This run uses the IHP SG13G2 PDK with a modified .lib file. The gates' delay, capacitance and power values were changed, so the results differ from those of the original IHP SG13G2. The other PDK files (.lef, .gds, wire RC) are unchanged.

`config.mk`:
```
export PLATFORM = ihp-sg13g2
export DESIGN_NAME = cue_sequencer
export DESIGN_NICKNAME = d
export VERILOG_FILES = /design/src/rtl/cue_pkg.sv /design/src/rtl/cue_fifo.sv /design/src/rtl/cue_sequencer.sv
export SDC_FILE = /design/constraint.sdc
export NUM_CORES = 1
export LEC_CHECK = 0
export ABC_AREA = 1
export BUFFER_PORTS_ARGS = -buffer_cell sg13g2_buf_2
export CAP_MARGIN = 20
export CORE_MARGIN = 20
export CORE_UTILIZATION = 45
export CTS_BUF_LIST = sg13g2_buf_4 sg13g2_buf_8
export DETAILED_ROUTE_END_ITERATION = 16
export GPL_TIMING_DRIVEN = 0
export LIB_FILES = /design/modified/sg13g2_stdcell_typ_1p20V_25C.lib
export PLACE_DENSITY = 0.71
export SYNTH_ARGS = -nofsm -noshare
export SYNTH_HDL_FRONTEND = slang
export SYNTH_SLANG_ARGS = --single-unit
```
`constraint.sdc`:
```
create_clock -name clock -period 1.6 [get_ports clock]
set_clock_uncertainty 0.15 [all_clocks]
set_input_delay 0.32 -clock clock [delete_from_list [all_inputs] [get_ports clock]]
set_output_delay 0.32 -clock clock [all_outputs]
set_load 0.05 [all_outputs]
```
`src/rtl/cue_pkg.sv`:
```
// Shared types for the cue sequencer: FSM state encoding and cue color codes.
package cue_pkg;

    typedef enum logic [1:0] {
        ST_IDLE,
        ST_ON,
        ST_GAP
    } cue_state_e;

    localparam logic [1:0] RED    = 2'b00;
    localparam logic [1:0] BLUE   = 2'b01;
    localparam logic [1:0] GREEN  = 2'b10;
    localparam logic [1:0] YELLOW = 2'b11;

endpackage

```
`src/rtl/cue_fifo.sv`:
```
// Show-ahead DEPTH x 2-bit cue FIFO with async reset and synchronous flush.
// Full is registered; count_next lets the owner register flags derived from occupancy.
module cue_fifo #(
    parameter int DEPTH = 8
) (
    input  logic                   clock,
    input  logic                   reset,
    input  logic                   flush,
    input  logic                   push,
    input  logic                   pop,
    input  logic [1:0]             wr_data,
    output logic [1:0]             rd_data,
    output logic                   full,
    output logic                   empty,
    output logic [$clog2(DEPTH):0] count,
    output logic [$clog2(DEPTH):0] count_next
);
    localparam int AW = $clog2(DEPTH);
    localparam int CW = AW + 1;

    logic [1:0]    mem [DEPTH];
    logic [AW-1:0] wr_ptr;
    logic [AW-1:0] rd_ptr;
    logic          do_push;
    logic          do_pop;

    assign do_push = push && !full && !flush;
    assign do_pop  = pop && !empty && !flush;
    assign empty   = (count == '0);
    assign rd_data = mem[rd_ptr];

    always_comb begin
        if (flush) count_next = '0;
        else       count_next = count + CW'(do_push) - CW'(do_pop);
    end

    // NOTE: storage has no reset; the pointers and count alone define what is valid.
    always_ff @(posedge clock) begin
        if (do_push) mem[wr_ptr] <= wr_data;
    end

    always_ff @(posedge clock or posedge reset) begin
        if (reset) begin
            wr_ptr <= '0;
            rd_ptr <= '0;
            count  <= '0;
            full   <= 1'b0;
        end else begin
            count <= count_next;
            full  <= (count_next == CW'(DEPTH));
            if (flush) begin
                wr_ptr <= '0;
                rd_ptr <= '0;
            end else begin
                if (do_push) wr_ptr <= wr_ptr + AW'(1);
                if (do_pop)  rd_ptr <= rd_ptr + AW'(1);
            end
        end
    end

endmodule

```
`src/rtl/cue_sequencer.sv`:
```
// Plays queued color cues as timed on/off strobe pairs on the LED and audio peripherals.
// Define CUE_AUDIO_EN to drive the audio outputs; otherwise they are tied to 0.
module cue_sequencer
    import cue_pkg::*;
#(
    parameter int DEPTH      = 8,
    parameter int ON_CYCLES  = 25_000_000,
    parameter int GAP_CYCLES = 12_500_000
) (
    input  logic                   clock,
    input  logic                   reset,
    input  logic                   wr_en,
    input  logic [1:0]             wr_color,
    input  logic                   flush,
    output logic                   full,
    output logic                   busy,
    output logic                   overflow,
    output logic [$clog2(DEPTH):0] pending,
    output logic                   led_flash,
    output logic [1:0]             led_color,
    output logic                   led_on,
    output logic                   audio_play,
    output logic [2:0]             audio_color,
    output logic                   audio_on
);
    localparam int CNT_MAX = (ON_CYCLES > GAP_CYCLES) ? ON_CYCLES : GAP_CYCLES;
    localparam int CW      = $clog2(CNT_MAX + 1);
    localparam logic [CW-1:0] ON_LOAD  = CW'(ON_CYCLES - 1);
    localparam logic [CW-1:0] GAP_LOAD = CW'(GAP_CYCLES - 1);

    cue_state_e              state, state_d;
    logic [CW-1:0]           cnt, cnt_d;
    logic                    flash_d, on_d, pop, empty;
    logic [1:0]              color_d, head;
    logic [$clog2(DEPTH):0]  count_next;

    cue_fifo #(.DEPTH(DEPTH)) u_fifo (
        .clock      (clock),
        .reset      (reset),
        .flush      (flush),
        .push       (wr_en),
        .pop        (pop),
        .wr_data    (wr_color),
        .rd_data    (head),
        .full       (full),
        .empty      (empty),
        .count      (pending),
        .count_next (count_next)
    );

    // NOTE: every output of this block gets a default first, so no path can infer a latch.
    always_comb begin
        state_d = state;
        cnt_d   = cnt;
        flash_d = 1'b0;
        color_d = led_color;
        on_d    = led_on;
        pop     = 1'b0;
        unique case (state)
            ST_IDLE: begin
                if (!flush && !empty) begin
                    pop     = 1'b1;
                    flash_d = 1'b1;
                    on_d    = 1'b1;
                    color_d = head;
                    cnt_d   = ON_LOAD;
                    state_d = ST_ON;
                end
            end
            ST_ON: begin
                // A flush cuts the on-phase short but still turns the peripherals off.
                if (flush || cnt == '0) begin
                    flash_d = 1'b1;
                    on_d    = 1'b0;
                    state_d = flush ? ST_IDLE : ST_GAP;
                    cnt_d   = flush ? '0 : GAP_LOAD;
                end else begin
                    cnt_d = cnt - CW'(1);
                end
            end
            ST_GAP: begin
                if (flush) begin
                    state_d = ST_IDLE;
                    cnt_d   = '0;
                end else if (cnt == '0) begin
                    if (!empty) begin
                        pop     = 1'b1;
                        flash_d = 1'b1;
                        on_d    = 1'b1;
                        color_d = head;
                        cnt_d   = ON_LOAD;
                        state_d = ST_ON;
                    end else begin
                        state_d = ST_IDLE;
                    end
                end else begin
                    cnt_d = cnt - CW'(1);
                end
            end
            default: state_d = ST_IDLE;
        endcase
    end

    // NOTE: sequential state uses non-blocking assignments so all registers update together.
    always_ff @(posedge clock or posedge reset) begin
        if (reset) begin
            state     <= ST_IDLE;
            cnt       <= '0;
            led_flash <= 1'b0;
            led_color <= 2'b00;
            led_on    <= 1'b0;
            busy      <= 1'b0;
            overflow  <= 1'b0;
        end else begin
            state     <= state_d;
            cnt       <= cnt_d;
            led_flash <= flash_d;
            led_color <= color_d;
            led_on    <= on_d;
            busy      <= (state_d != ST_IDLE) || (count_next != '0);
            if (flush)              overflow <= 1'b0;
            else if (wr_en && full) overflow <= 1'b1;
        end
    end

`ifdef CUE_AUDIO_EN
    assign audio_play  = led_flash;
    assign audio_color = {1'b0, led_color};
    assign audio_on    = led_on;
`else
    assign audio_play  = 1'b0;
    assign audio_color = 3'b000;
    assign audio_on    = 1'b0;
`endif

endmodule

```
`ihp-sg13g2_excerpts/config.mk`:
```
# Some lines of ihp-sg13g2/config.mk
# The design's config.mk overrides what is set with ?=.
export DONT_USE_CELLS += \
sg13g2_lgcp_1 \
sg13g2_sighold \
sg13g2_slgcp_1 \
sg13g2_dfrbp_2
export IO_PLACER_V ?= Metal2
export IO_PLACER_H ?= Metal3
export CORE_MARGIN ?= 17.5
export PLACE_DENSITY ?= 0.65
export MIN_ROUTING_LAYER    ?= Metal2
export MAX_ROUTING_LAYER    ?= Metal5
```
`ihp-sg13g2_excerpts/tech.lef`:
```
# Some lines of ihp-sg13g2/lef/sg13g2_tech.lef
LAYER Metal1
  TYPE ROUTING ;
  DIRECTION HORIZONTAL ;
  PITCH 0.42 ;
  WIDTH 0.16 ;
END Metal1
LAYER Metal2
  TYPE ROUTING ;
  DIRECTION VERTICAL ;
  PITCH 0.48 ;
  WIDTH 0.20 ;
END Metal2
LAYER Metal3
  TYPE ROUTING ;
  DIRECTION HORIZONTAL ;
  PITCH 0.42 ;
  WIDTH 0.20 ;
END Metal3
LAYER Metal4
  TYPE ROUTING ;
  DIRECTION VERTICAL ;
  PITCH 0.48 ;
  WIDTH 0.20 ;
END Metal4
LAYER Metal5
  TYPE ROUTING ;
  DIRECTION HORIZONTAL ;
  PITCH 0.42 ;
  WIDTH 0.20 ;
END Metal5
# Some lines of ihp-sg13g2/lef/sg13g2_stdcell.lef
SITE CoreSite
  CLASS CORE ;
  SIZE 0.48 BY 3.78 ;
END CoreSite
```
`ihp-sg13g2_excerpts/setRC.tcl`:
```
# Some lines of ihp-sg13g2/setRC.tcl
# kohm/um and pF/um, for estimates until the routed wires are extracted.
set_layer_rc -layer Metal2 -resistance 2.53519E-03 -capacitance 1.69121E-04
set_layer_rc -layer Metal3 -resistance 1.54329E-03 -capacitance 1.82832E-04
set_layer_rc -layer Metal4 -resistance 6.31424E-04 -capacitance 1.66454E-04
set_layer_rc -layer Metal5 -resistance 6.84051E-04 -capacitance 8.57431E-05
set_wire_rc -signal -resistance 2.07259E-03 -capacitance 1.73072E-04
set_wire_rc -clock -resistance 2.48603E-03 -capacitance 1.44812E-04
```
`ihp-sg13g2_excerpts/modified/cells.lib`:
```
/* modified .lib (not the original values) */
/* An excerpt, not the whole library; the values are the modified ones that the flow read. Cells:
   for some kinds of gate, the type with the most total area after synthesis of run 1. It also
   covers part of the worst setup path after layout of run 1. Delay tables are given for some arcs
   of that path, cut to the rows and columns near its slews and loads. Further tables are examples,
   with their first few index points only. Other cells, attributes and tables are omitted. */
/* /design/modified/sg13g2_stdcell_typ_1p20V_25C.lib (modified) */
library (sg13g2_stdcell_typ_1p20V_25C) {
  delay_model : table_lookup;
  capacitive_load_unit (1,pf);
  leakage_power_unit : "1pW";
  time_unit : "1ns";
  voltage_unit : "1V";
  nom_voltage : 1.2;
  power_lut_template (POWER_7x7ds1) {
    variable_1 : input_transition_time;
    variable_2 : total_output_net_capacitance;
  }
  lu_table_template (TIMING_DELAY_7x7ds1) {
    variable_1 : input_net_transition;
    variable_2 : total_output_net_capacitance;
  }
  power_lut_template (passive_POWER_7x1ds1) {
    variable_1 : input_transition_time;
  }
  cell (sg13g2_a22oi_1) {
    area : 10.8486;
    cell_leakage_power : 99.9828;
    pin (Y) {
      direction : "output";
      function : "!((A1*A2)+(B1*B2))";
      timing () {
        related_pin : "A1";
        timing_sense : negative_unate;
        timing_type : combinational;
        cell_rise (TIMING_DELAY_7x7ds1) {
          index_1 ("0.0186, 0.0966, 0.174");
          index_2 ("0.001, 0.0234, 0.039");
          values ( \
            "0.0584013, 0.200394, 0.2978", \
            "0.0885902, 0.236364, 0.334174", \
            "0.106543, 0.266305, 0.364989" \
          );
        }
      }
    }
    pin (A1) {
      direction : "input";
      capacitance : 0.00325879;
    }
    pin (A2) {
      direction : "input";
      capacitance : 0.00325047;
    }
    pin (B1) {
      direction : "input";
      capacitance : 0.00318976;
    }
    pin (B2) {
      direction : "input";
      capacitance : 0.00316616;
    }
  }
  cell (sg13g2_buf_1) {
    area : 7.2576;
    cell_leakage_power : 72.8092;
    pin (X) {
      direction : "output";
      function : "A";
      timing () {
        related_pin : "A";
        timing_sense : positive_unate;
        timing_type : combinational;
        cell_rise (TIMING_DELAY_7x7ds1) {
          index_1 ("0.0186, 0.0966, 0.174");
          index_2 ("0.001, 0.0234");
          values ( \
            "0.0472159, 0.109549", \
            "0.0788256, 0.141767", \
            "0.0985986, 0.16224" \
          );
        }
      }
    }
    pin (A) {
      direction : "input";
      capacitance : 0.00242183;
    }
  }
  cell (sg13g2_dfrbpq_1) {
    area : 48.9888;
    cell_leakage_power : 209.312;
    pin (Q) {
      direction : "output";
      function : "IQ";
      timing () {
        related_pin : "CLK";
        timing_sense : non_unate;
        timing_type : rising_edge;
        cell_fall (TIMING_DELAY_7x7ds1) {
          index_1 ("0.0186, 0.0966");
          index_2 ("0.001, 0.0234, 0.039");
          values ( \
            "0.121885, 0.165203, 0.192547", \
            "0.151596, 0.195014, 0.222466" \
          );
        }
      }
    }
    pin (CLK) {
      direction : "input";
      capacitance : 0.00229883;
      internal_power () {
        rise_power (passive_POWER_7x1ds1) {
          index_1 ("0.0186, 0.0966, 0.174");
          values ( \
            "0.00916884, 0.00884821, 0.00887013" \
          );
        }
      }
    }
    pin (D) {
      direction : "input";
      capacitance : 0.00117828;
    }
    pin (RESET_B) {
      direction : "input";
      capacitance : 0.00422193;
    }
    ff (IQ,IQN) {
      clear : "RESET_B'";
      clocked_on : "CLK";
      next_state : "D";
    }
  }
  cell (sg13g2_inv_1) {
    area : 5.4432;
    cell_leakage_power : 23.9412;
    pin (Y) {
      direction : "output";
      function : "!(A)";
      timing () {
        related_pin : "A";
        timing_sense : negative_unate;
        timing_type : combinational;
        cell_rise (TIMING_DELAY_7x7ds1) {
          index_1 ("0.0186, 0.0966, 0.174");
          index_2 ("0.001, 0.0234, 0.039");
          values ( \
            "0.0269398, 0.111215, 0.167859", \
            "0.0521818, 0.166866, 0.225768", \
            "0.0647917, 0.210949, 0.27672" \
          );
        }
      }
    }
    pin (A) {
      direction : "input";
      capacitance : 0.00229396;
    }
  }
  cell (sg13g2_mux2_1) {
    area : 18.144;
    cell_leakage_power : 133.023;
    pin (X) {
      direction : "output";
      function : "(!S*A0)+(S*A1)";
      timing () {
        related_pin : "A0";
        timing_sense : positive_unate;
        timing_type : combinational;
        cell_rise (TIMING_DELAY_7x7ds1) {
          index_1 ("0.0186, 0.0966, 0.174");
          index_2 ("0.001, 0.0234, 0.039");
          values ( \
            "0.0653205, 0.123709, 0.160411", \
            "0.0946831, 0.153347, 0.190128", \
            "0.114664, 0.174066, 0.210966" \
          );
        }
      }
    }
    pin (A0) {
      direction : "input";
      capacitance : 0.00297519;
    }
    pin (A1) {
      direction : "input";
      capacitance : 0.00308653;
    }
    pin (S) {
      direction : "input";
      capacitance : 0.00540383;
    }
  }
  cell (sg13g2_nand2_1) {
    area : 7.2576;
    cell_leakage_power : 29.2484;
    pin (Y) {
      direction : "output";
      function : "!(A*B)";
      timing () {
        related_pin : "A";
        timing_sense : negative_unate;
        timing_type : combinational;
        cell_rise (TIMING_DELAY_7x7ds1) {
          index_1 ("0.0186, 0.0966, 0.174");
          index_2 ("0.001, 0.0234, 0.039");
          values ( \
            "0.0181744, 0.0694882, 0.104077", \
            "0.0349645, 0.10361, 0.139433", \
            "0.0433434, 0.130646, 0.170747" \
          );
        }
      }
      internal_power () {
        related_pin : "B";
        rise_power (POWER_7x7ds1) {
          index_1 ("0.0186, 0.0966");
          index_2 ("0.001, 0.0234, 0.039");
          values ( \
            "0.00210997, 0.00226955, 0.00224286", \
            "0.00194495, 0.00212231, 0.00212793" \
          );
        }
      }
    }
    pin (A) {
      direction : "input";
      capacitance : 0.00308795;
    }
    pin (B) {
      direction : "input";
      capacitance : 0.00318659;
    }
  }
  cell (sg13g2_nand2b_1) {
    area : 9.072;
    pin (Y) {
      direction : "output";
      function : "!(!A_N*B)";
      timing () {
        related_pin : "B";
        timing_sense : negative_unate;
        timing_type : combinational;
        cell_fall (TIMING_DELAY_7x7ds1) {
          index_1 ("0.0186, 0.0966, 0.174");
          index_2 ("0.001, 0.0234, 0.039");
          values ( \
            "0.0302843, 0.106005, 0.15717", \
            "0.0489353, 0.134373, 0.186278", \
            "0.0603407, 0.159065, 0.213556" \
          );
        }
      }
    }
    pin (A_N) {
      direction : "input";
      capacitance : 0.00239913;
    }
    pin (B) {
      direction : "input";
      capacitance : 0.00323715;
    }
  }
  cell (sg13g2_nor2_1) {
    area : 7.2576;
    cell_leakage_power : 29.0232;
    pin (Y) {
      direction : "output";
      function : "!(A+B)";
    }
    pin (A) {
      direction : "input";
      capacitance : 0.00273661;
    }
    pin (B) {
      direction : "input";
      capacitance : 0.00262715;
    }
  }
  cell (sg13g2_nor2b_2) {
    area : 12.7008;
    pin (Y) {
      direction : "output";
      function : "!(A+!B_N)";
      timing () {
        related_pin : "A";
        timing_sense : negative_unate;
        timing_type : combinational;
        cell_rise (TIMING_DELAY_7x7ds1) {
          index_1 ("0.0186, 0.0966");
          index_2 ("0.001, 0.0468");
          values ( \
            "0.0245775, 0.133534", \
            "0.0410442, 0.161794" \
          );
        }
      }
    }
    pin (A) {
      direction : "input";
      capacitance : 0.00510449;
    }
    pin (B_N) {
      direction : "input";
      capacitance : 0.00241242;
    }
  }
  cell (sg13g2_o21ai_1) {
    area : 9.072;
    cell_leakage_power : 43.0576;
    pin (Y) {
      direction : "output";
      function : "!((A1+A2)*B1)";
      timing () {
        related_pin : "A1";
        timing_sense : negative_unate;
        timing_type : combinational;
        cell_rise (TIMING_DELAY_7x7ds1) {
          index_1 ("0.0186, 0.0966, 0.174");
          index_2 ("0.001, 0.0234, 0.039");
          values ( \
            "0.0581521, 0.194555, 0.287956", \
            "0.082953, 0.222748, 0.316395", \
            "0.0990791, 0.246876, 0.340865" \
          );
        }
      }
      internal_power () {
        related_pin : "B1";
        rise_power (POWER_7x7ds1) {
          index_1 ("0.0186, 0.0966");
          index_2 ("0.001, 0.0234, 0.039");
          values ( \
            "0.00215767, 0.00281199, 0.00280227", \
            "0.00196227, 0.00251127, 0.00256092" \
          );
        }
      }
    }
    pin (A1) {
      direction : "input";
      capacitance : 0.00323669;
    }
    pin (A2) {
      direction : "input";
      capacitance : 0.00320698;
    }
    pin (B1) {
      direction : "input";
      capacitance : 0.00308124;
    }
  }
  cell (sg13g2_or2_1) {
    area : 9.072;
    cell_leakage_power : 59.7454;
    pin (X) {
      direction : "output";
      function : "(A+B)";
      timing () {
        related_pin : "A";
        timing_sense : positive_unate;
        timing_type : combinational;
        cell_rise (TIMING_DELAY_7x7ds1) {
          index_1 ("0.0186, 0.0966");
          index_2 ("0.001, 0.0234, 0.039");
          values ( \
            "0.0789134, 0.171277, 0.232084", \
            "0.130943, 0.224039, 0.28492" \
          );
        }
      }
    }
    pin (A) {
      direction : "input";
      capacitance : 0.00185156;
    }
    pin (B) {
      direction : "input";
      capacitance : 0.00172284;
    }
  }
  cell (sg13g2_tiehi) {
    area : 7.2576;
    cell_leakage_power : 36.5816;
    pin (L_HI) {
      direction : "output";
      function : "1";
    }
  }
  cell (sg13g2_xnor2_1) {
    area : 14.5152;
    cell_leakage_power : 68.1684;
    pin (Y) {
      direction : "output";
      function : "!(A^B)";
      timing () {
        related_pin : "A";
        timing_sense : non_unate;
        timing_type : combinational;
        cell_rise (TIMING_DELAY_7x7ds1) {
          index_1 ("0.0186, 0.0966, 0.174");
          index_2 ("0.001, 0.0234, 0.039");
          values ( \
            "0.0805062, 0.275894, 0.408994", \
            "0.121268, 0.323503, 0.457141", \
            "0.14659, 0.364623, 0.499416" \
          );
        }
      }
    }
    pin (A) {
      direction : "input";
      capacitance : 0.00624019;
    }
    pin (B) {
      direction : "input";
      capacitance : 0.00564802;
    }
  }
}
```
The following results are with the modified .lib, not the original.
Cells and area after synthesis of run 1, for the excerpt's cell types
instances and area
  library cell                   number  area (µm²)
  dfrbpq_1                       60      2939.3
  o21ai_1                        47      426.4
  nand2_1                        55      399.2
  inv_1                          58      315.7
  nor2_1                         41      297.6
  a22oi_1                        18      195.3
  nand2b_1                       11      99.8
  buf_1                          8       58.1
  xnor2_1                        2       29.0
  mux2_1                         1       18.1
  nor2b_2                        1       12.7
  or2_1                          1       9.1
  tiehi                          1       7.3
  types not in the excerpt (16)  89      887.2
  all cells                      393     5694.7

Cell delays on the worst setup path of the routed design of run 1
With extracted wires. A load is pins plus wire; the timer also models wire resistance, so a delay can differ from the table's value at that load.

launch
  kind = register to register
  launch clock arrival = 0.3158 ns

arcs
  library cell  arc     edge in and out  input wire delay (ns)  input slew (ns)  fanout  output load (pF)  cell delay (ns)  arrival at the output (ns)
  dfrbpq_1      CLK->Q  rise->fall       0.0000                 0.0286           2       0.0091            0.1414           0.4572
  nor2_2        A->Y    fall->rise       0.0001                 0.0291           2       0.0072            0.0490           0.5063
  nand3_1       C->Y    rise->fall       0.0000                 0.0373           2       0.0133            0.1107           0.6171
  nor3_2        C->Y    fall->rise       0.0001                 0.1032           2       0.0133            0.1028           0.7200
  nand3_1       A->Y    rise->fall       0.0002                 0.0995           2       0.0113            0.1104           0.8307
  nor3_2        C->Y    fall->rise       0.0001                 0.0970           2       0.0101            0.0895           0.9203
  nand3_1       A->Y    rise->fall       0.0001                 0.0847           2       0.0100            0.0993           1.0197
  buf_2         A->X    fall->fall       0.0001                 0.0879           2       0.0168            0.1091           1.1289
  nand2_2       A->Y    fall->rise       0.0004                 0.0374           4       0.0174            0.0405           1.1698
  buf_1         A->X    rise->rise       0.0002                 0.0435           1       0.0051            0.0686           1.2386
  nand4_1       A->Y    rise->fall       0.0000                 0.0292           1       0.0117            0.1170           1.3557
  nand2_2       B->Y    fall->rise       0.0002                 0.1310           2       0.0100            0.0582           1.4141
  nor2_2        B->Y    rise->fall       0.0002                 0.0420           3       0.0194            0.0426           1.4568
  nor2b_2       A->Y    fall->rise       0.0002                 0.0360           2       0.0073            0.0436           1.5007
  buf_1         A->X    rise->rise       0.0000                 0.0396           1       0.0055            0.0683           1.5690
  nand2b_1      B->Y    rise->fall       0.0001                 0.0306           2       0.0094            0.0620           1.6311
  nand2_1       A->Y    fall->rise       0.0001                 0.0547           1       0.0062            0.0396           1.6708
  nor2b_2       A->Y    rise->fall       0.0000                 0.0413           2       0.0061            0.0262           1.6971
  nor2b_1       A->Y    fall->rise       0.0000                 0.0226           1       0.0042            0.0443           1.7414
  nand2_1       A->Y    rise->fall       0.0000                 0.0417           1       0.0028            0.0358           1.7773

at the end point
  data arrival time = 1.7773 ns
  required time = 1.6791 ns
  setup slack = -0.0982 ns

The following results are with the modified .lib, not the original.
==> flow_metrics.tcl, run 1 <==
set metrics [dict create \
    status "complete, but fails checks" \
    violations "max-fanout violations, negative setup slack" \
    start_util 0.463 \
    hold_ws_ns 0.0793 \
    critPathLaunch "cnt[0]" \
    wl_metal4_um 327 \
    cts_max_level 4 \
    ir_worst_vdd_v 0.00677 \
    slew_headroom 0.899 \
    dpl.cell_count 443 \
    ys_types 29 \
    tapCellCount 0 \
    wl_metal3_um 4550 \
    syn_to_final_growth_pct 22.9 \
    max_freq_mhz 589 \
    p_comb_frac 0.355 \
    top_layer_used "Metal4" \
    cts_buffer_depth 2 \
    synth_area_per_cell_sq_um 14.5 \
    synth_warnings 1 \
    slowest_delay_ns 0.14 \
    slowest_stage "dfrbpq_1" \
    cts.clk_slew.worst_paths_ns 0.03 \
    initialDrtViolationCount 255 \
    hold_viol_final 0 \
    cp.arrival_ns 1.78 \
    placed_area_sq_mm 0.00609 \
    totalPowerFinal_mw 5.48 \
    routed_wl_um 10700 \
    synth_seq_area_share 0.516 \
    worstSkewPairLatency_ns 0.32 \
    cts_tree "built" \
    cts_made_buffers 17 \
    seqPwrFrac 0.437 \
    ant_nets 0 \
    required_ns 1.68 \
    setup_violations 11 \
    synthCells 393 \
    final_max_slew_viol_count 0 \
    hpwl_um 7340 \
    worstPathCellList "nor2_2 > nand3_1 > nor3_2 > nand3_1 > nor3_2 > nand3_1 > buf_2 > nand2_2 > buf_1 > nand4_1 > nand2_2 > nor2_2 > nor2b_2 > buf_1 > nand2b_1 > nand2_1 > nor2b_2 > nor2b_1 > nand2_1" \
    clkSinkCount 60 \
    cpLargestDelayFamily "simple AND/OR/NAND/NOR gates" \
    grt_use_total 0.0658 \
    vias 2932 \
    die_x_um 153 \
    finalWeightedCongestion 0.492 \
    drt-metal2-wl_um 5820 \
    worstReg2RegEnd "busy" \
    pre_cts_ws_ns -0.673 \
    switching_share 0.300 \
    drcViolationCount 0 \
    tightest_slew_ns 0.253 \
    fin_area_sq_mm 0.00700 \
    crit_path_frequent_cell "nand3_1" \
    switching_power_mw 1.64 \
    synth-seq-cells 60 \
    gr-total-overflow 0 \
    wl_per_cell_um 21.2 \
    cp.depth 19 \
    layout_min_cycle_time_ns 1.70 \
    dieArea_sq_mm 0.0233 \
    postLayoutSetupSlackWorst_ns -0.0982 \
    grt_pass1_vias 2948 \
    power_density_mw_per_mm2 783 \
    end_kind "register" \
    die_h_um 153 \
    grt_pass1_wl_um 17600 \
    mostFrequentLayoutCells "inv_1, dfrbpq_1, buf_1" \
    row_count 29 \
    rrSetupSlack_ns -0.1 \
    hp-class "register to register" \
    diodes 0 \
    syn_area_sq_mm 0.00570 \
    port_buffers 16 \
    rsz0062_at_grt "yes" \
    worst_setup_path_start_kind "register" \
    power_frac_clock 0.208 \
    num_io_pins 22 \
    antenna_found_initial 0 \
    fin_setup_tns_ns -0.528 \
    power.leakage_nw 221 \
    layout_commonest_cell "inv_1" \
    r2r_start "cnt[0]" \
    critPathKind "register to register" \
    internal-power_mw 3.84 \
    drv_fanout 1 \
    grt_max_degree 17 \
    fin_crit_sh 1.06 \
    drive_gt1_frac 0.158 \
    maxCapViolations 0 \
    coreArea_sq_mm 0.0123 \
    rr_worst_depth 19 \
    ctsRootBufferMaster "buf_4" \
    worst-path-buf-inv 3 \
    endpoint "busy" \
    first_pass_iters 4 \
    via_per_inst 5.81 \
    fin_cells 505 \
    post-route-util 0.569 \
    cp_max_fo 4 \
    nets 509 \
]
[metal layers]
layer / vias to the layer above / GRT usage
Metal5: - / 0
Metal4: 0 / 0.00215
Metal3: 67 / 0.103
Metal2: 1335 / 0.165
Metal1: 1530 / -
[worst min path at each step]
stage	to	startpoint	cells after the start	slack, ns
2_1_floorplan	u_fifo.mem[3][0]	u_fifo.mem[3][0]	2	0.06
3_3_place_gp	u_fifo.mem[3][0]	u_fifo.mem[3][0]	2	0.07
3_5_place_dp	u_fifo.mem[7][0]	u_fifo.mem[7][0]	2	0.07
4_1_cts	u_fifo.mem[7][0]	u_fifo.mem[7][0]	2	0.08
5_1_grt	u_fifo.mem[7][0]	u_fifo.mem[7][0]	2	0.09
6_report	u_fifo.mem[3][0]	u_fifo.mem[3][0]	2	0.08
[timing repair]
item | 4_1_cts | 5_1_grt
resized for setup | 25 | 20
pin swaps | 10 | 13
setup buffers | 33 | 17
setup endpoints to repair | 38 | 34
hold endpoints to repair | 2 | 0
hold buffers | 2 | 0
[state kept, by name, indices dropped and copies added, names as in the netlist]
name,count
state,2
u_fifo.mem,16
cnt,25
u_fifo.rd_ptr,3
led_flash,1
led_on,1
led_color,2
busy,1
u_fifo.full,1
u_fifo.count,4
u_fifo.wr_ptr,3
overflow,1
[cell usage after synthesis]
| master | instances | area share |
|---|---|---|
| nor3_2 | 2 | 0.0057 |
| buf_1 | 8 | 0.010 |
| nand4_1 | 1 | 0.0019 |
| tiehi | 1 | 0.0013 |
| a21o_1 | 10 | 0.022 |
| nand2_1 | 55 | 0.070 |
| nor3_1 | 10 | 0.016 |
| inv_2 | 2 | 0.0025 |
| nor2b_2 | 1 | 0.0022 |
| o21ai_1 | 47 | 0.075 |
| xor2_1 | 1 | 0.0025 |
| dfrbpq_1 | 60 | 0.52 |
| nor4_1 | 4 | 0.0076 |
| a22oi_1 | 18 | 0.034 |
| nand2b_1 | 11 | 0.018 |
| inv_1 | 58 | 0.055 |
| buf_2 | 1 | 0.0016 |
| a21oi_1 | 18 | 0.029 |
| nor2_1 | 41 | 0.052 |
| nand3_1 | 16 | 0.025 |
| inv_4 | 1 | 0.0019 |
| xnor2_1 | 2 | 0.0051 |
| mux2_1 | 1 | 0.0032 |
| nor2_2 | 2 | 0.0038 |
| nor2b_1 | 14 | 0.022 |
| nand2b_2 | 1 | 0.0025 |
| nand2_2 | 5 | 0.0096 |
| tielo | 1 | 0.0013 |
| or2_1 | 1 | 0.0016 |
[power groups by stage]
stage | sequential (mW) | combinational, mW | clock [mW]
5_1_grt | 2.42 | 2.13 | 1.22
3_3_place_gp | 2.38 | 1.47 | 0
4_1_cts | 2.39 | 1.80 | 1.16
3_5_place_dp | 2.39 | 1.55 | 0
2_1_floorplan | 2.52 | 1.02 | 0
6_report | 2.40 | 1.94 | 1.14
[cell type report]
class,count,area (sq um)
fill,677,5310
sequential,60,2940
multi-input combinational,261,2390
timing repair buffer,72,666
clock buffer,17,392
inverter,61,354
tie,21,152
buffer,9,81.6
clock inverter,4,21.8
[worst min-delay path, stage by stage, from the launching register on]
cell and delay, ns:
dfrbpq_1 0.14, nand2_1 0.03, o21ai_1 0.03
[cells by family (layout without fill, tap and decap cells)]
| group | after synthesis | after routing | synth area share |
|---|---|---|---|
| simple gates | 164 | 164 | 0.239 |
| compound gates | 93 | 93 | 0.160 |
| buf+inv | 70 | 163 | 0.0717 |
| flops | 60 | 60 | 0.516 |
| xor+xnor | 3 | 3 | 0.00765 |
| other cells | 2 | 21 | 0.00255 |
| mux | 1 | 1 | 0.00319 |
Power figures use the tool's default switching activity.
==> run 2: changes to the inputs <==
--- a/config.mk
+++ b/config.mk
@@ -9,12 +9,12 @@
 export BUFFER_PORTS_ARGS = -buffer_cell sg13g2_buf_2
 export CAP_MARGIN = 20
 export CORE_MARGIN = 20
-export CORE_UTILIZATION = 45
+export CORE_UTILIZATION = 55
 export CTS_BUF_LIST = sg13g2_buf_4 sg13g2_buf_8
 export DETAILED_ROUTE_END_ITERATION = 16
 export GPL_TIMING_DRIVEN = 0
 export LIB_FILES = /design/modified/sg13g2_stdcell_typ_1p20V_25C.lib
-export PLACE_DENSITY = 0.71
+export PLACE_DENSITY = 0.84
 export SYNTH_ARGS = -nofsm -noshare
 export SYNTH_HDL_FRONTEND = slang
 export SYNTH_SLANG_ARGS = --single-unit
The following results are with the modified .lib, not the original.
==> run 2 against run 1 <==
Effect of this change:
- the run still ends with max-fanout violations, negative setup slack unresolved
- core utilization grew 14 points
- worst hold slack worse by 0.0044 ns
- register-to-register slack worse by 0.06 ns
- power rose by 1.4%
- sequential power is essentially flat
- non-clock buffer count rose by 17
- clock power about the same
- fmax is 3.3% lower
- setup slack worse by 0.059 ns
- cell count is 3.4% higher
- via count rose by 9.8%
- largest cell class unchanged
- highest routed layer unchanged
==> flow_metrics.tcl, run 2 (synthesis gave the netlist of run 1 again) <==
set metrics [dict create \
    wl_per_cell_um 23.3 \
    worstSkewPairLatency_ns 0.32 \
    diodes 0 \
    ant_nets 0 \
    max_freq_mhz 569 \
    die_x_um 142 \
    hp-class "register to register" \
    coreArea_sq_mm 0.00995 \
    worstPathCellList "nor2_2 > nand3_1 > nor3_2 > nand3_1 > nor3_2 > nand3_1 > buf_2 > nand2_2 > nand2_2 > buf_8 > buf_1 > buf_8 > o21ai_1 > nand2_1 > nand2b_2 > nor2b_2 > nor2b_2" \
    grt_pass1_vias 3049 \
    initialDrtViolationCount 400 \
    grt_use_total 0.0846 \
    r2r_start "cnt[0]" \
    finalWeightedCongestion 0.520 \
    first_pass_iters 4 \
    cts_made_buffers 17 \
    routed_wl_um 12200 \
    tightest_slew_ns 0.286 \
    fin_cells 522 \
    dieArea_sq_mm 0.0201 \
    ir_worst_vdd_v 0.00662 \
    cpLargestDelayFamily "simple AND/OR/NAND/NOR gates" \
    rsz0062_at_grt "yes" \
    tapCellCount 0 \
    postLayoutSetupSlackWorst_ns -0.157 \
    slew_headroom 0.886 \
    slowest_delay_ns 0.14 \
    worst_setup_path_start_kind "register" \
    critPathLaunch "cnt[0]" \
    drcViolationCount 0 \
    grt_max_degree 17 \
    grt_pass1_wl_um 18700 \
    totalPowerFinal_mw 5.56 \
    num_io_pins 22 \
    largest_register_ffs 25 \
    hpwl_um 7720 \
    fin_crit_sh 1.10 \
    min_to "u_fifo.mem[2][0]" \
    dpl.cell_count 443 \
    cts_tree "built" \
    antenna_found_initial 0 \
    drt-metal2-wl_um 6500 \
    drive_gt1_frac 0.144 \
    power.leakage_nw 129 \
    mostFrequentLayoutCells "buf_1, inv_1, dfrbpq_1" \
    top_register "cnt" \
    drv_fanout 1 \
    nets 526 \
    crit_path_frequent_cell "nand3_1" \
    biggestRegsByFlops "cnt x25, u_fifo.mem x16, u_fifo.count x4" \
    via_per_inst 6.16 \
    cp.arrival_ns 1.84 \
    hold_viol_final 0 \
    row_count 26 \
    port_buffers 16 \
    wl_metal4_um 960 \
    setup_violations 32 \
    status "complete, but fails checks" \
    clkSinkCount 60 \
    worstReg2RegEnd "u_fifo.full" \
    critPathKind "register to register" \
    min_path_cells 2 \
    layout_commonest_cell "buf_1" \
    start_util 0.572 \
    final_max_slew_viol_count 0 \
    rr_worst_depth 17 \
    hp-start "u_fifo.mem[2][0]" \
    die_h_um 142 \
    violations "max-fanout violations, negative setup slack" \
    cp_max_fo 5 \
    syn_to_final_growth_pct 24.6 \
    gr-total-overflow 0 \
    layout_min_cycle_time_ns 1.76 \
    rrSetupSlack_ns -0.16 \
    maxCapViolations 0 \
    vias 3218 \
    end_kind "register" \
    power_density_mw_per_mm2 783 \
    required_ns 1.68 \
    cts.clk_slew.worst_paths_ns 0.03 \
    cts_buffer_depth 2 \
    worst-path-buf-inv 4 \
    ctsRootBufferMaster "buf_4" \
    cts_max_level 4 \
    slowest_stage "dfrbpq_1" \
    wl_metal3_um 4700 \
]
-- run 2: changes by cell type in the layout (fill, tap and decap cells not counted), sizes merged --
| cell | change |
|---|---|
| buf | +17 |
-- run 2: worst reg2reg max path: stages, from the launching register on --
cell and delay (ns):
dfrbpq_1 0.14, nor2_2 0.06, nand3_1 0.10, nor3_2 0.10, nand3_1 0.11, nor3_2 0.09, nand3_1 0.11, buf_2 0.12
nand2_2 0.05, nand2_2 0.05, buf_8 0.08, buf_1 0.07, buf_8 0.08, o21ai_1 0.11, nand2_1 0.07, nand2b_2 0.02
nor2b_2 0.09, nor2b_2 0.08
-- run 2: worst max path at each step --
stage / endpoint / depth (start not counted) / slack, ns
floorplan: busy / 17 / -0.04
global placement: busy / 16 / -0.33
detailed placement: cnt[13] / 13 / -0.67
CTS: busy / 18 / -0.1
global route: busy / 18 / -0.26
finish: u_fifo.full / 17 / -0.16
-- run 2: per-stage QoR --
step	hold slack [ns]	setup TNS (ns)	instance area, sq um	utilization	worst slack, ns
floorplan	0.0579	-0.0534	5830	-	-0.0352
global placement	0.0677	-18.16	5980	0.601	-0.331
detailed placement	0.0702	-13.73	6090	0.612	-0.670
CTS	0.0774	-0.533	6980	0.702	-0.0960
global route	0.0917	-5.68	7100	0.713	-0.256
finish	0.0749	-2.92	7100	0.713	-0.157
-- run 2: layout make-up --
cell class,instances,area (sq um)
plain buffers,9,81.6
clock buffers,17,392
clock inverters,4,21.8
fillers,458,2860
inverters,61,350
multi-input cells,261,2370
flip-flops and latches,60,2940
tie cells,21,152
repair buffers,89,786
-- run 2: report_power, final --
| group | total, mW | switching (mW) | internal [mW] |
|---|---|---|---|
| registers | 2.40 | 0.195 | 2.20 |
| logic | 2.01 | 1.11 | 0.895 |
| clock network | 1.15 | 0.417 | 0.733 |
-- run 2: what timing repair did --
item | 4_1_cts | 5_1_grt
gates cloned | 0 | 0
endpoints found under the hold margin | 2 | 0
hold buffers | 2 | 0
resized for setup | 22 | 14
pin swaps | 11 | 15
setup endpoints to repair | 38 | 38
setup buffers | 57 | 19
-- run 2: layer usage --
metal,vias up,share of wire,GRT usage
Metal1,1564,-,-
Metal2,1478,0.53,0.232
Metal3,176,0.39,0.119
Metal4,0,0.079,0.00236
Metal5,-,0,0
==> run 3: changes to the inputs <==
--- a/config.mk
+++ b/config.mk
@@ -14,7 +14,7 @@
 export DETAILED_ROUTE_END_ITERATION = 16
 export GPL_TIMING_DRIVEN = 0
 export LIB_FILES = /design/modified/sg13g2_stdcell_typ_1p20V_25C.lib
-export PLACE_DENSITY = 0.84
+export PLACE_DENSITY = 0.79
 export SYNTH_ARGS = -nofsm -noshare
 export SYNTH_HDL_FRONTEND = slang
 export SYNTH_SLANG_ARGS = --single-unit
The following results are with the modified .lib, not the original.
==> run 3 against run 2 <==
Effect of this change:
- the run still ends with max-fanout violations, negative setup slack unresolved
- non-clock buffer count down 16
- critical path depth is 1 lower
- via count is 5.8% lower
- fmax is 3.2% higher
- worst hold slack about the same
- flip-flop and latch count unchanged
- global-route usage is 0.83 points lower
- largest power group unchanged
- highest routed layer is now Metal5
==> flow_metrics.tcl, run 3 (synthesis gave the netlist of run 1 again) <==
set metrics [dict create \
    status "complete, but fails checks" \
    violations "max-fanout violations, negative setup slack" \
    tightest_slew_ns 0.248 \
    power.leakage_nw 131 \
    grt_max_degree 17 \
    setup_violations 4 \
    drive_gt1_frac 0.160 \
    largest_register_ffs 25 \
    fin_crit_sh 1.06 \
    drv_fanout 1 \
    postLayoutSetupSlackWorst_ns -0.103 \
    via_per_inst 5.99 \
    rsz0062_at_grt "yes" \
    totalPowerFinal_mw 5.63 \
    grt_use_total 0.0763 \
    grt_pass1_vias 2863 \
    worst_setup_path_start_kind "register" \
    start_util 0.572 \
    biggestRegsByFlops "cnt x25, u_fifo.mem x16, u_fifo.count x4" \
    top_register "cnt" \
    routed_wl_um 11200 \
    slew_headroom 0.901 \
    die_h_um 142 \
    placed_area_sq_mm 0.00609 \
    post-route-util 0.714 \
    die_x_um 142 \
    layout_min_cycle_time_ns 1.70 \
    hp-class "register to register" \
    antenna_found_initial 0 \
    initialDrtViolationCount 320 \
    nets 510 \
    dieArea_sq_mm 0.0201 \
    ir_worst_vdd_v 0.0127 \
    maxCapViolations 0 \
    required_ns 1.67 \
    max_freq_mhz 587 \
    row_count 26 \
    vias 3030 \
    clkSinkCount 60 \
    cts_max_level 4 \
    layout_commonest_cell "inv_1" \
    gr-total-overflow 0 \
    tapCellCount 0 \
    first_pass_iters 5 \
    port_buffers 16 \
    grt_pass1_wl_um 17100 \
    syn_to_final_growth_pct 24.8 \
    fin_area_sq_mm 0.00711 \
    worstSkewPairLatency_ns 0.32 \
    mostFrequentLayoutCells "inv_1, dfrbpq_1, buf_1" \
    final_max_slew_viol_count 0 \
    hpwl_um 7550 \
    hold_viol_final 0 \
    drcViolationCount 0 \
    num_io_pins 22 \
    cts.clk_slew.worst_paths_ns 0.03 \
    end_kind "register" \
    cp.arrival_ns 1.78 \
    critPathKind "register to register" \
    cts_made_buffers 17 \
    ant_nets 0 \
    coreArea_sq_mm 0.00995 \
    power_density_mw_per_mm2 792 \
    diodes 0 \
    wl_per_cell_um 22.1 \
    cp_max_fo 4 \
    ctsRootBufferMaster "buf_4" \
    finalWeightedCongestion 0.494 \
    cts_buffer_depth 2 \
    cts_tree "built" \
]
run 3: cell count changes in the layout (fill, tap and decap cells not counted), moves of 2 or more:
cell,change
a21oi_1,-2
a21oi_2,+2
buf_1,-16
buf_16,+3
buf_2,-3
nand2_1,-4
nand2_2,+4
nor2b_1,+3
nor2b_2,-3
run 3: worst paths after layout:
path                                  start          endpoint  slack (ns)  cells after the start
min reg2reg                u_fifo.mem[2][0]  u_fifo.mem[2][0]        0.08                      2
max reg2reg                          cnt[0]       u_fifo.full       -0.10                     16
min in group asynchronous             reset            cnt[5]        0.18                      3
max                                  cnt[0]       u_fifo.full       -0.10                     16
max in group asynchronous             reset           cnt[11]        0.64                      5
min                        u_fifo.mem[2][0]  u_fifo.mem[2][0]        0.08                      2
run 3: critical path: stages (launching register included):
cell      delay (ns)
dfrbpq_2        0.15
nor2_2          0.05
nand3_1         0.09
nor3_2          0.11
nand3_1         0.12
nor3_2          0.09
nand3_1         0.10
buf_2           0.11
nand2_2         0.04
nand2_2         0.05
buf_8           0.08
buf_4           0.08
o21ai_1         0.14
nand2_2         0.07
nand2b_2        0.02
nor2b_2         0.09
nor2b_2         0.08
run 3: layout make-up:
class	instances	area (sq um)
tie	21	152
clock buffer	17	392
timing repair buffer	73	748
multi-input combinational	261	2390
sequential	60	2940
fill	442	2840
clock inverter	4	21.8
inverter	61	356
buffer	9	103
run 3: power by group:
| group | total, mW | internal (mW) | switching (mW) |
|---|---|---|---|
| Combinational | 2.10 | 1.02 | 1.08 |
| Sequential | 2.39 | 2.20 | 0.189 |
| Clock | 1.13 | 0.732 | 0.403 |
| Total | 5.63 | 3.96 | 1.68 |
run 3: metal layers:
| layer | wire (um) | track usage |
|---|---|---|
| Metal5 | 7 | 0 |
| Metal4 | 717 | 0 |
| Metal3 | 4830 | 0.116 |
| Metal2 | 5620 | 0.199 |
run 3: stage by stage:
step           std cells  setup slack [ns]  hold WS (ns)  TNS (ns)
2_1_floorplan        412           -0.0352        0.0579   -0.0534
3_3_place_gp         428            -0.357        0.0684    -18.92
3_5_place_dp         444            -0.677        0.0709    -14.40
4_1_cts              491            -0.100        0.0771    -0.306
5_1_grt              506            -0.265        0.0893     -2.84
6_report             506            -0.103        0.0754    -0.280
run 3: timing repair:
action	4_1_cts	5_1_grt
endpoints found under the setup margin	38	38
gates resized for setup	22	28
setup buffers	27	22
pin swaps	8	15
hold buffers	2	0
endpoints found under the hold margin	2	0
